## config.mk

```make
export PLATFORM = asap7
export DESIGN_NAME = uart8_rx
export DESIGN_NICKNAME = d
export VERILOG_FILES = /design/src/rtl/uart8_rx.sv
export SDC_FILE = /design/constraint.sdc
export NUM_CORES = 1
export LEC_CHECK = 0
export ABC_AREA = 1
export BUFFER_PORTS_ARGS = -buffer_cell BUFx2_ASAP7_75t_R
export CAP_MARGIN = 20
export CORE_UTILIZATION = 45
export CORNER = TC
export DETAILED_ROUTE_END_ITERATION = 8
export GPL_TIMING_DRIVEN = 0
export PLACE_DENSITY = 0.63
export SYNTH_ARGS = -nofsm -noshare
export SYNTH_HDL_FRONTEND = slang
export SYNTH_SLANG_ARGS = --single-unit
```

## constraint.sdc

```tcl
# times in ps, capacitances in fF
create_clock -name clk -period 955 [get_ports clk]
set_clock_uncertainty 15 [all_clocks]
set_input_delay 95.5 -clock clk [delete_from_list [all_inputs] [get_ports clk]]
set_output_delay 95.5 -clock clk [all_outputs]
set_load 0.5 [all_outputs]
```

## src/rtl/uart8_rx.sv

```systemverilog
// uart8_rx: 8N1/8N2 UART receiver. 16x DDS oversampling (shared programming word
// with uart8_tx), 2-flop input synchroniser, 3-sample majority vote at mid-cell,
// stop-bit check, one-clk rxvalid strobe per frame.
module uart8_rx #(
  parameter int unsigned STOPBITS = 1
) (
  input  logic        clk,
  input  logic        rst,
  input  logic [23:0] baud_rate16,
  input  logic        rxd,
  output logic [7:0]  rxdata,
  output logic        rxvalid,
  output logic        frame_err,
  output logic        busy
);

  localparam int unsigned LAST_SLOT = 8 + STOPBITS;
  // WAIT_IDLE needs the line high for this many clks beyond the first high sample,
  // long enough to flush the synchroniser's reset value of 1.
  localparam int unsigned IDLE_CLKS = 3;

  generate
    if (STOPBITS != 1 && STOPBITS != 2) begin : g_bad_stopbits
      $error("uart8_rx: STOPBITS must be 1 or 2");
    end
  endgenerate

  typedef enum logic [1:0] {
    WAIT_IDLE,
    IDLE,
    RECV
  } state_t;

  logic        rxd_m_q;
  logic        rxd_s_q;
  logic [23:0] acc_q;
  logic        tick_q;
  logic [24:0] dds_d;
  logic [7:0]  cntr_q;
  state_t      state_q;
  logic        s6_q;
  logic        s7_q;
  logic [7:0]  shift_q;
  logic        stop_ok_q;
  logic [7:0]  rxdata_q;
  logic        rxvalid_q;
  logic        frame_err_q;
  logic        busy_q;

  logic [3:0]  slot;
  logic [3:0]  offset;
  logic        vote;
  logic        frame_ok;

  assign slot     = cntr_q[7:4];
  assign offset   = cntr_q[3:0];
  assign vote     = (s6_q & s7_q) | (s6_q & rxd_s_q) | (s7_q & rxd_s_q);
  assign frame_ok = stop_ok_q & vote;
  assign dds_d    = {1'b0, acc_q} + {1'b0, baud_rate16};

  // Two-flop synchroniser for the asynchronous serial input.
  always_ff @(posedge clk) begin
    if (rst) begin
      rxd_m_q <= 1'b1;
      rxd_s_q <= 1'b1;
    end else begin
      rxd_m_q <= rxd;
      rxd_s_q <= rxd_m_q;
    end
  end

  // DDS baud generator: carry-out of the accumulator is the 16x tick; parked at 0 while idle.
  always_ff @(posedge clk) begin
    if (rst || !busy_q) begin
      acc_q  <= '0;
      tick_q <= 1'b0;
    end else begin
      acc_q  <= dds_d[23:0];
      tick_q <= dds_d[24];
    end
  end

  // Receive FSM: start qualification, bit voting, data shift, stop check and strobes.
  always_ff @(posedge clk) begin
    if (rst) begin
      state_q     <= WAIT_IDLE;
      cntr_q      <= '0;
      s6_q        <= 1'b1;
      s7_q        <= 1'b1;
      shift_q     <= '0;
      stop_ok_q   <= 1'b1;
      rxdata_q    <= '0;
      rxvalid_q   <= 1'b0;
      frame_err_q <= 1'b0;
      busy_q      <= 1'b0;
    end else begin
      rxvalid_q   <= 1'b0;
      frame_err_q <= 1'b0;
      case (state_q)
        WAIT_IDLE: begin
          busy_q <= 1'b0;
          if (rxd_s_q) begin
            if (cntr_q == 8'(IDLE_CLKS)) begin
              state_q <= IDLE;
              cntr_q  <= '0;
            end else begin
              cntr_q <= cntr_q + 8'd1;
            end
          end else begin
            cntr_q <= '0;
          end
        end
        IDLE: begin
          busy_q <= 1'b0;
          if (!rxd_s_q) begin
            state_q   <= RECV;
            busy_q    <= 1'b1;
            cntr_q    <= '0;
            stop_ok_q <= 1'b1;
          end
        end
        RECV: begin
          if (tick_q) begin
            cntr_q <= cntr_q + 8'd1;
            if (offset == 4'd6) s6_q <= rxd_s_q;
            if (offset == 4'd7) s7_q <= rxd_s_q;
            if (offset == 4'd8) begin
              if (slot == 4'd0) begin
                if (vote) begin
                  state_q <= IDLE;
                  busy_q  <= 1'b0;
                end
              end else if (slot <= 4'd8) begin
                shift_q <= {vote, shift_q[7:1]};
              end else if (slot == 4'(LAST_SLOT)) begin
                rxdata_q    <= shift_q;
                rxvalid_q   <= 1'b1;
                frame_err_q <= !frame_ok;
                busy_q      <= 1'b0;
                cntr_q      <= '0;
                state_q     <= frame_ok ? IDLE : WAIT_IDLE;
              end else begin
                stop_ok_q <= frame_ok;
              end
            end
          end
        end
        default: begin
          state_q <= WAIT_IDLE;
          cntr_q  <= '0;
          busy_q  <= 1'b0;
        end
      endcase
    end
  end

  assign rxdata    = rxdata_q;
  assign rxvalid   = rxvalid_q;
  assign frame_err = frame_err_q;
  assign busy      = busy_q;

endmodule

```

Yosys cells after proc, flatten, opt, wreduce, memory -nomap -nowiden
Cells that the tools add are included.
{ "classes": {"n_addsub": 2, "magnitude_cmp": 1, "eq_ne": 18, "n_mux": 36, "bitwise_logic": 12, "reduce_logical": 16} }
{ "ops": {"columns": ["cell", "n"], "rows": [
  ["$mux W8", 8],
  ["$add A24 B24 Y25", 1],
  ["$pmux W8 S3", 1],
  ["$mux W2", 9],
  ["$ne A2 B2 Y1 const B", 8],
  ["$mux W1", 15],
  ["$reduce_and A5 Y1", 2],
  ["$ne A3 B3 Y1 const B", 3],
  ["$add A8 B1 Y8 const B", 1],
  ["$eq A4 B3 Y1 const B", 2],
  ["$eq A4 B4 Y1 const B", 2],
  ["$eq A8 B2 Y1 const B", 1],
  ["$reduce_and A8 Y1", 1],
  ["$reduce_and A7 Y1", 1],
  ["$reduce_or A7 Y1", 1],
  ["$not A1 Y1", 6],
  ["$pmux W2 S3", 1],
  ["$reduce_and A3 Y1", 2],
  ["$reduce_and A6 Y1", 1],
  ["$reduce_or A6 Y1", 1],
  ["$and A1 B1 Y1", 4],
  ["$le A4 B4 Y1 const B", 1],
  ["$logic_not A4 Y1", 1],
  ["$pmux W1 S2", 2],
  ["other kinds (8)", 10]
]} }
{ "word_totals": {"register_bits": 59, "in_bits": 27, "elab_cells": 99} }

Longest topological paths before layout
Gate-level depths: netlist (run 1).
{ "logic_depth": {"word_depth": 11, "mapped_depth": 12, "depth_no_buf": 12} }

Least setup slack after synthesis (run 1)
Ideal clock, no wire load.
{ "synth_timing": {"kind": "input-to-reg", "start": "input baud_rate16[0]", "end": "register acc_q[16]", "setup_time_ps": 21.5, "t_arrival_ps": 307.3, "required_time_ps": 918.5, "setup_slack_ps": 611.2, "stages": 11, "path_buffers": 0, "path_cell_list": "NAND2x1 -> INVx1 -> FAx1 -> INVx1 -> NAND2x1 -> AOI21x1 -> AO21x1 -> AND2x2 -> NOR2x1 -> NAND2x1 -> AOI21x1"} }
{ "synth_via": {"elab_chain_len": 1} }
{ "synth_lines": {"columns": ["item", "line_no", "rtl"], "rows": [
  ["start: declaration", "9", "input logic [23:0] baud_rate16,"],
  ["$add A24 B24 Y25", "59", "assign dds_d = {1'b0, acc_q} + {1'b0, baud_rate16};"],
  ["end signal: assignment", "78", "acc_q <= dds_d[23:0];"],
  ["end: declaration", "36", "logic [23:0] acc_q;"]
]} }
Every way passes these cells.
A chain may end at the register's enable or synchronous reset.

Worst setup path after layout (run 1)
{ "layout_timing": {"start": "register acc_q[0]", "end": "register acc_q[16]"} }
{ "layout_via": {"elab_chain_len": 1} }
{ "layout_lines": {"columns": ["item", "line_no"], "rows": [
  ["$add A24 B24 Y25", "59"]
]} }
Every way passes these cells.

==> results of run 1 <==
## area by class of cell
class / count / area share [%]
Buffer: 8 / 0.982
Clock buffer: 12 / 2.59
Clock inverter: 4 / 0.774
Inverter: 128 / 7.52
Multi-Input combinational cell: 416 / 59.0
Sequential cell: 59 / 22.3
Tap cell: 90 / 3.40
Timing Repair Buffer: 37 / 3.49
## power by group through the flow
stage               clock [mW]  combinational, mW  sequential (mW)
finish                  0.0774             0.0475           0.0810
global route            0.0808             0.0502           0.0813
CTS                     0.0785             0.0477           0.0810
detailed placement           0             0.0476           0.0842
global placement             0             0.0471           0.0842
floorplan                    0             0.0412           0.0839
## worst paths after layout
kind             from         to  slack (ps)  cells after the start
max reg2reg  acc_q[0]  acc_q[16]         611                     12
min reg2reg   rxd_m_q    rxd_s_q          33                      1
min           rxd_m_q    rxd_s_q          33                      1
max          acc_q[0]  acc_q[16]         611                     12
## cell usage in the layout, fill, tap and decap left out, drive strengths merged, types with 13 or more instances in the layout
master,Yosys,routed
AND3,16,16
AND2,23,23
DFFHQN,59,59
BUF,8,57
XNOR2,22,22
AOI21,45,45
INV,128,131
OAI21,55,55
OA21,26,26
NAND2,74,74
AO21,13,13
XOR2,17,17
NOR2,77,77
## cells by family after synthesis
logic type | after synthesis
fa+ha+maj | 3
compound gates | 162
flops | 59
buf+inv | 136
xor+xnor | 39
simple gates | 212
## per-layer routing
layer  global-route usage, %  vias up
M6                         0        0
M5                      2.49        0
M2                      16.0     2568
M4                      2.60       39
M7                         0        -
M3                      16.3      143
M1                         -     2021
## worst register-to-register path: stages, from the launching register on
cell,delay (ps)
DFFHQNx1,52
INVx1,17
NAND2x1,23
INVx1,17
FAx1,34
INVx1,25
NAND2x1,23
AOI21x1,23
AO21x1,35
AND2x2,29
NOR2x1,14
NAND2x1,11
AOI21x1,13
## metrics by stage
stage,hold slack [ps],setup WS [ps],total power [mW],instance area [sq um]
3_3_place_gp,32.9,565,0.131,74.6
2_1_floorplan,30.7,611,0.125,69.3
5_1_grt,32.4,596,0.212,77.2
3_5_place_dp,31.0,561,0.132,74.6
6_report,32.9,611,0.206,77.2
4_1_cts,32.7,611,0.207,77.2
## registers in the layout (all words and copies together) (netlist names)
name / flops
acc_q: 24
busy: 1
cntr_q: 8
frame_err: 1
rxd_m_q: 1
rxd_s_q: 1
rxdata: 8
rxvalid: 1
s6_q: 1
s7_q: 1
shift_q: 8
state_q: 2
stop_ok_q: 1
tick_q: 1
==> out/qor.csv, run 1 <==
metric,value,unit
nNetsFinal,687,
crit_type,register to register,
post-synth-top-count-cell,INVx1,
cts_buffers,9,
cts_setup_buffers,0,
hp-class,register to register,
hpwl,1040,um
regArea,17.2,sq um
cts_max_level,3,
async_flop_share,0,%
ys.warnings.count,1,
worstPathCellList,INVx1 > NAND2x1 > INVx1 > FAx1 > INVx1 > NAND2x1 > AOI21x1 > AO21x1 > AND2x2 > NOR2x1 > NAND2x1 > AOI21x1,
grt_pass1_wl,2070,um
p_sw_share,30.6,%
synthXorXnorAreaFrac,9.03,%
vias_per_cell,6.33,
path_buf_inv,3,
synth_compound_area_share,27.2,%
num_rows,45,
synth_seq_area_share,24.8,%
wl,1240,um
area_growth,11.4,%
dr.pass1.iters,2,
layout.cells.non_filler,754,
core,150,sq um
drive_gt1_share,27.0,%
p_leak,69.2,nW
cp-start-kind,register,
dpl.cell_count,738,
rsz0062_at_grt,false,
synth-seq-cells,59,
track_usage,7.74,%
period_needed,344,ps
hold_viol,0,
wl_m3,630,um
cts_resized,0,
first_global_vias,4639,
p_clk_share,37.6,%
top_layer,M5,
num_antenna_cells,0,
fmax,2910,MHz
multiInputGateArea,45.5,sq um
cts_hold_buf,0,
ios,38,
drv_slew,0,
synth_common_cells,"122 x INVx1, 73 x NOR2x1, 68 x NAND2x1",
drc_errors,0,
finalSetupViolCount,0,
worstPathRequired,990,ps
dieArea,208,sq um
detail_route.wl_per_cell,1.65,um
cp-end-kind,register,
avgSynthCellArea,0.113,sq um
die_y,14.4,um
status,"complete, no violations",
irDropWorstVdd,0.000898,V
ys_dominant_reg_cell,DFFHQNx1,
ant_nets,0,
start_util,46.1,%
ys_top_cells_by_area,"DFFHQNx1 25%, OAI21x1 9.3%, NOR2x1 9.2%",
routed-wl-m4,71,um
synth_comb_area_leader,simple AND/OR/NAND/NOR gates,
routabilityCongestion,0.565,
tightest_slew,110,ps
power_frac_seq,39.3,%
synth_top_area_cell,DFFHQNx1,
cts_tree,built,
fill_cells,834,
num_vias,4771,
drv_cap,0,
clk_path_buf_depth,2,
drt_iter0_markers,57,
clk_pin_slew,23,ps
drt-m2-wl,496,um
synth_fp_nets,639,
critPathSlowestCell,DFFHQNx1,
tns,0,ps
grt_overflow,0,
cp_data_arrival_time,379,ps
timing.final.crit_share,36.0,%
slew_headroom,65.5,%
yosysTopAreaCellShare,24.8,%
clkSinkCount,59,
powerDensity,2670,nW/um^2
max_stage_delay,52,ps
postSynthCellCount,611,
synth_area,69.3,sq um
comb_power_share,23.1,%
synth_fa_ha_area_share,0.674,%
crit_fanout,4,
grt_max_degree,13,
cts_root_buf,BUFx4,
clock_latency,64,ps
synth_simple_gate_area_share,28.8,%
crit_family,simple AND/OR/NAND/NOR gates,
final_core_util,51.4,%
p_int,0.143,mW
synth_cell_types,33,
port_buffers,37,
p_sw,0.0631,mW
die_x,14.4,um
Note: power is estimated with default switching activity, not from simulation.
==> inputs of run 2 (changes only) <==
- ABC_AREA: 1 -> 0
- PLACE_DENSITY: 0.63 -> 0.66
- clock period: 955 -> 315 ps (I/O delays scaled with it)
==> run 2 against run 1 <==
The flow now finishes with violations (negative setup slack). Final area fell by 12%. Non-clock buffer count increased by 53. Setup slack got worse by 660 ps. Synthesized area fell by 19%. Register-to-register slack worse by 660 ps. Global-route usage down 0.59 points. Fmax is 4.7% lower. Critical endpoint unchanged. Largest cell class unchanged.
==> out/qor.csv, run 2 <==
metric,value,unit,change
violations,negative setup slack,,
grt_overflow,0,,unchanged
die_x,13.2,um,was 14.4 um
finalSetupViolCount,14,,was 0
cts_tree,built,,unchanged
multiInputGateArea,35.5,sq um,was 45.5 sq um
clk_pin_slew,23,ps,about the same
post-synth-top-count-cell,DFFHQNx1,,was INVx1
area_growth,20.8,%,was 11.4%
layout_common_cells,"57 x DFFHQNx1, 53 x BUFx2, 52 x INVx1",,"was 122 x INVx1, 73 x NOR2x1, 68 x NAND2x1"
cp-start-kind,register,,unchanged
status,finished with violations,,"was complete, no violations"
cts_buffers,9,,unchanged
drt-m2-wl,459,um,was 496 um
avgSynthCellArea,0.124,sq um,was 0.113 sq um
start_util,45.6,%,was 46.1%
tightest_slew,66.2,ps,was 110 ps
regArea,17.2,sq um,about the same
detail_route.wl_per_cell,1.57,um,was 1.65 um
num_rows,41,,was 45
vias_per_cell,6.44,,was 6.33
drc_errors,0,,unchanged
dieArea,173,sq um,was 208 sq um
routed-wl-m4,57,um,was 71 um
synth_seq_area_share,30.6,%,was 24.8%
rsz0062_at_grt,true,,was false
synth-seq-cells,59,,unchanged
synth_common_cells,"59 x DFFHQNx1, 57 x INVx1, 46 x AND2x2",,"was 122 x INVx1, 73 x NOR2x1, 68 x NAND2x1"
core,123,sq um,was 150 sq um
ys_top_cells_by_area,"DFFHQNx1 31%, XNOR2x2 8.9%, AND2x2 7.2%",,"was DFFHQNx1 25%, OAI21x1 9.3%, NOR2x1 9.2%"
final_common_cell,DFFHQNx1,,was INVx1
dr.pass1.iters,3,,was 2
final_area,67.8,sq um,was 77.2 sq um
ys.warnings.count,1,,unchanged
top_register,acc_q,,unchanged
synth_area,56.2,sq um,was 69.3 sq um
powerDensity,7750,nW/um^2,was 2670 nW/um^2
postSynthCellCount,452,,was 611
crit_type,register to register,,unchanged
placed_area,61.1,sq um,was 74.6 sq um
yosysTopAreaCellShare,30.6,%,was 24.8%
cts_max_level,3,,unchanged
drv_slew,0,,unchanged
largest_reg_flops,24,,unchanged
crit_fanout,3,,was 4
cp-end-kind,register,,unchanged
clk_path_buf_depth,2,,unchanged
timing.final.crit_share,115,%,was 36.0%
irDropWorstVdd,0.00559,V,was 0.000898 V
dpl.cell_count,569,,was 738
nNetsFinal,577,,was 687
synth_cell_types,42,,was 33
hp-class,input port to register,,was register to register
cp_data_arrival_time,399,ps,was 379 ps
port_buffers,35,,was 37
synth_top_area_cell,DFFHQNx1,,unchanged
tns,-369,ps,was 0 ps
cts_root_buf,BUFx4,,unchanged
grt_max_degree,13,,unchanged
hold_viol,0,,unchanged
clkSinkCount,59,,unchanged
first_global_vias,3821,,was 4639
track_usage,7.15,%,was 7.74%
ios,38,,unchanged
drt_iter0_markers,76,,was 57
drive_gt1_share,53.4,%,was 27.0%
fin_ws,-46.1,ps,was 611 ps
num_vias,4095,,was 4771
fill_cells,661,,was 834
clock_latency,65,ps,was 64 ps
wl,999,um,was 1240 um
wl_m3,453,um,was 630 um
fmax,2770,MHz,was 2910 MHz
dp_slack,-67.0,ps,was 561 ps
ant_nets,0,,unchanged
period_needed,361,ps,was 344 ps
slew_headroom,79.3,%,was 65.5%
worstPathRequired,353,ps,was 990 ps
synth_fp_nets,480,,was 639
num_antenna_cells,0,,unchanged
grt_pass1_wl,1650,um,was 2070 um
layout.cells.non_filler,636,,was 754
drv_cap,0,,unchanged
hpwl,716,um,was 1040 um
die_y,13.2,um,was 14.4 um
ys_dominant_reg_cell,DFFHQNx1,,unchanged
p_leak,71.6,nW,was 69.2 nW
async_flop_share,0,%,unchanged
routabilityCongestion,0.515,,was 0.565
## run 2: changes by cell type after synthesis, sizes merged, moves of 22 or more
| cell | previous run | this run |
|---|---|---|
| NOR2 | 77 | 10 |
| AND2 | 23 | 47 |
| INV | 128 | 59 |
| OAI21 | 55 | 9 |
| NAND2 | 74 | 31 |
| OA211 | 9 | 31 |
| AOI21 | 45 | 10 |
## run 2: worst max-delay path, cell delays in order, from the launching register on
cell,delay (ps)
DFFHQNx1,53
INVx1,12
AND2x2,25
FAx1,29
INVx1,14
MAJx2,30
AO211x2,28
AO32x1,40
AO21x1,28
AO21x1,24
XOR2x2,32
AND2x2,19
## run 2: cell families (layout without fill, tap and decap cells)
kind of cell / count (synthesis) / after routing / synth area share (%)
AND/OR/NAND/NOR: 160 / 160 / 26.0
XOR/XNOR: 40 / 40 / 11.4
AO/OA/AOI/OAI: 104 / 104 / 21.4
buffers and inverters: 71 / 173 / 6.28
adder cells (fa/ha/maj): 18 / 18 / 4.34
flip-flops: 59 / 59 / 30.6
## run 2: path summary, 6_finish.rpt
kind | from | end | slack [ps] | depth (start not counted)
worst max-delay path | acc_q[0] | acc_q[16] | -46 | 11
worst min register to register | rxd_m_q | rxd_s_q | 28 | 1
worst min-delay path | baud_rate16[1] | acc_q[1] | 6 | 4
worst max register to register | acc_q[0] | acc_q[16] | -46 | 11
## run 2: cell type report
| cell class | count | share of cell area, % |
|---|---|---|
| plain buffers | 11 | 1.27 |
| clock buffers | 11 | 2.30 |
| clock inverters | 5 | 0.731 |
| inverters | 59 | 3.96 |
| multi-input cells | 322 | 52.4 |
| flip-flops and latches | 59 | 25.4 |
| well taps | 82 | 3.53 |
| repair buffers | 87 | 10.4 |
## run 2: metal layers
metal	vias to the layer above	global-route usage [%]	part of all wire [%]
M5	0	2.40	2.8
M2	2199	16.9	46
M6	0	0	0
M7	-	0	0
M4	27	2.63	5.7
M1	1726	-	-
M3	143	13.2	45
## run 2: per-stage QoR
step	hold WS, ps	total power [mW]	utilization [%]
detailed placement	31.1	0.320	49.7
floorplan	26.6	0.305	-
CTS	3.60	0.526	53.8
global route	0.540	0.540	55.1
finish	5.55	0.525	55.1
global placement	31.1	0.320	49.7
## run 2: what timing repair did
| action | 4_1_cts | 5_1_grt |
|---|---|---|
| setup buffers | 27 | 17 |
| endpoints found under the hold margin | 8 | 0 |
| cloned | 0 | 0 |
| gates resized for setup | 6 | 4 |
| setup endpoints to repair | 25 | 33 |
| pin swaps | 31 | 28 |
| hold buffers | 9 | 0 |
## run 2: power by group
part / switching, mW / leakage (nW) / internal, mW
Combinational: 0.0423 / 55.8 / 0.0453
Clock: 0.0989 / 2.71 / 0.105
Sequential: 0.00481 / 13.0 / 0.229
==> inputs of run 3 (changes only) <==
- ABC_AREA: 0 -> 1
==> run 3 against run 2 <==
Fmax grew 18%. Critical endpoint is now cntr_q[7]. The flow now finishes without violations. Sequential share of layout area shrank 3.5 points. Die area grew 20%. Utilization shrank 2.7 points. Non-clock buffer count shrank 29.
==> out/qor.csv, run 3 (synthesized netlist as in run 1, its figures left out) <==
metric,value,unit,change
r2r-start,state_q[1],,was acc_q[0]
grt_use_m4,2.10,%,was 2.63%
hold_viol,0,,unchanged
p_leak,73.1,nW,was 71.6 nW
cts_buffers,9,,unchanged
first_global_vias,4751,,was 3821
worstPathRequired,360,ps,was 353 ps
worstPathCellList,INVx4 > NOR2x2 > NAND2x2 > OA21x2 > BUFx6f > NAND2x2 > OR3x1 > AND2x2 > OA21x2,,was INVx1 > AND2x2 > FAx1 > INVx1 > MAJx2 > AO211x2 > AO32x1 > AO21x1 > AO21x1 > XOR2x2 > AND2x2
cts_max_level,3,,unchanged
grt_busiest_layer,M3,,was M2
grt_pass1_wl,2090,um,was 1650 um
ios,38,,unchanged
final_common_cell,INVx1,,was DFFHQNx1
r2r_cells,9,,was 11
drive_gt1_share,29.8,%,was 53.4%
grt_overflow,0,,unchanged
max_stage_delay,81,ps,was 53 ps
largest_reg_flops,24,,unchanged
rsz0062_at_grt,true,,unchanged
fmax,3260,MHz,was 2770 MHz
reg2reg_to,cntr_q[7],,was acc_q[16]
num_antenna_cells,0,,unchanged
crit_type,register to register,,unchanged
grt_max_degree,12,,was 13
cts_tree,built,,unchanged
critPathSlowestCell,DFFHQNx1,,unchanged
hpwl,1010,um,was 716 um
finalSetupViolCount,0,,was 14
vias_per_cell,6.19,,was 6.44
clk_path_buf_depth,2,,unchanged
area_growth,13.6,%,was 20.8%
routabilityCongestion,0.551,,was 0.515
powerDensity,7500,nW/um^2,was 7750 nW/um^2
period_needed,307,ps,was 361 ps
fill_cells,862,,was 661
detail_route.wl_per_cell,1.60,um,was 1.57 um
die_y,14.4,um,was 13.2 um
drt_iter0_markers,51,,was 76
track_usage,7.70,%,was 7.15%
drv_cap,0,,unchanged
core,150,sq um,was 123 sq um
drc_errors,0,,unchanged
timing.final.crit_share,97.5,%,was 115%
nNetsFinal,711,,was 577
clock_latency,64,ps,was 65 ps
tns,0,ps,was -369 ps
layout_common_cells,"120 x INVx1, 73 x NOR2x1, 68 x NAND2x1",,"was 57 x DFFHQNx1, 53 x BUFx2, 52 x INVx1"
m3_usage,16.5,%,was 13.2%
clk_pin_slew,23,ps,about the same
status,"complete, no violations",,was finished with violations
cp_data_arrival_time,352,ps,was 399 ps
rrSetupSlack,8,ps,was -46 ps
wl,1250,um,was 999 um
die_x,14.4,um,was 13.2 um
dr.pass1.iters,3,,unchanged
hold_path_startpoint,rst,,was baud_rate16[1]
cp-end-kind,register,,unchanged
tightest_slew,95.6,ps,was 66.2 ps
dieArea,208,sq um,was 173 sq um
cts_root_buf,BUFx4,,unchanged
hp-class,input port to register,,unchanged
num_vias,4817,,was 4095
port_buffers,37,,was 35
final_core_util,52.4,%,was 55.1%
holdPathEnd,rxvalid,,was acc_q[1]
clkSinkCount,59,,unchanged
top_register,acc_q,,unchanged
drv_slew,0,,unchanged
ant_nets,0,,unchanged
slew_headroom,70.1,%,was 79.3%
use_m2,16.5,%,was 16.9%
irDropWorstVdd,0.00398,V,was 0.00559 V
crit_fanout,7,,was 3
num_rows,45,,was 41
hold_depth,3,,was 4
cp-start-kind,register,,unchanged
start_util,46.1,%,was 45.6%
run 3: cell types whose count changed in the layout (fill, tap and decap cells not counted), sizes merged, moves of 28 or more:
cell,before,now
INV,64,132
NOR2,10,77
OAI21,9,55
NAND2,31,74
AOI21,10,45
BUF,109,81
run 3: cell type report:
class / instances / area, sq um / share of cell area, %
sequential: 59 / 17.2 / 21.9
multi-input combinational: 416 / 45.6 / 57.9
inverter: 128 / 5.83 / 7.41
buffer: 8 / 0.758 / 0.963
clock buffer: 12 / 1.63 / 2.07
timing repair buffer: 61 / 4.74 / 6.02
tap: 90 / 2.62 / 3.33
clock inverter: 4 / 0.350 / 0.445
run 3: repair_timing:
| item | 4_1_cts | 5_1_grt |
|---|---|---|
| pin swaps | 6 | 6 |
| setup buffers | 6 | 14 |
| endpoints found under the hold margin | 3 | 0 |
| hold buffers | 4 | 0 |
| resized for setup | 2 | 1 |
| setup endpoints to repair | 6 | 15 |
run 3: worst max path at each step:
stage,startpoint,slack (ps),cells after the start,to
finish,state_q[1],8,9,cntr_q[7]
global route,acc_q[0],-6,12,acc_q[16]
CTS,acc_q[0],1,10,acc_q[14]
detailed placement,acc_q[0],-22,12,acc_q[16]
global placement,acc_q[0],-19,12,acc_q[16]
floorplan,acc_q[0],0.3,12,acc_q[16]
run 3: through the flow:
| stage | cell area, sq um | hold slack, ps | std cells | total power, mW | worst slack, ps |
|---|---|---|---|---|---|
| after CTS | 77.5 | 3.94 | 764 | 0.594 | 1.38 |
| after global routing | 78.7 | 4.26 | 778 | 0.609 | -5.84 |
| after detailed placement | 74.6 | 31.3 | 738 | 0.399 | -21.7 |
| final | 78.7 | 5.87 | 778 | 0.590 | 7.80 |
| after global placement | 74.6 | 32.9 | 738 | 0.398 | -19.1 |
| after floorplan | 69.3 | 26.6 | 611 | 0.379 | 0.332 |
run 3: power breakdown:
part,total (mW),switching [mW],internal (mW)
clock,0.198,0.0930,0.105
sequential,0.246,0.0103,0.235
combinational,0.146,0.0819,0.0639
run 3: critical path, delay by kind of cell, from the launching register on:
| family | cells | cell delay [ps] |
|---|---|---|
| and+or+nand+nor | 5 | 117 |
| DFF | 1 | 81 |
| AOI/OAI and AO/OA | 2 | 48 |
| buffers and inverters | 2 | 39 |
run 3: metal layers:
layer  share of wire, %  wire, um
M5                  2.2        28
M3                   52       642
M2                   41       506
M6                    0         0
M7                    0         0
M4                  5.4        67
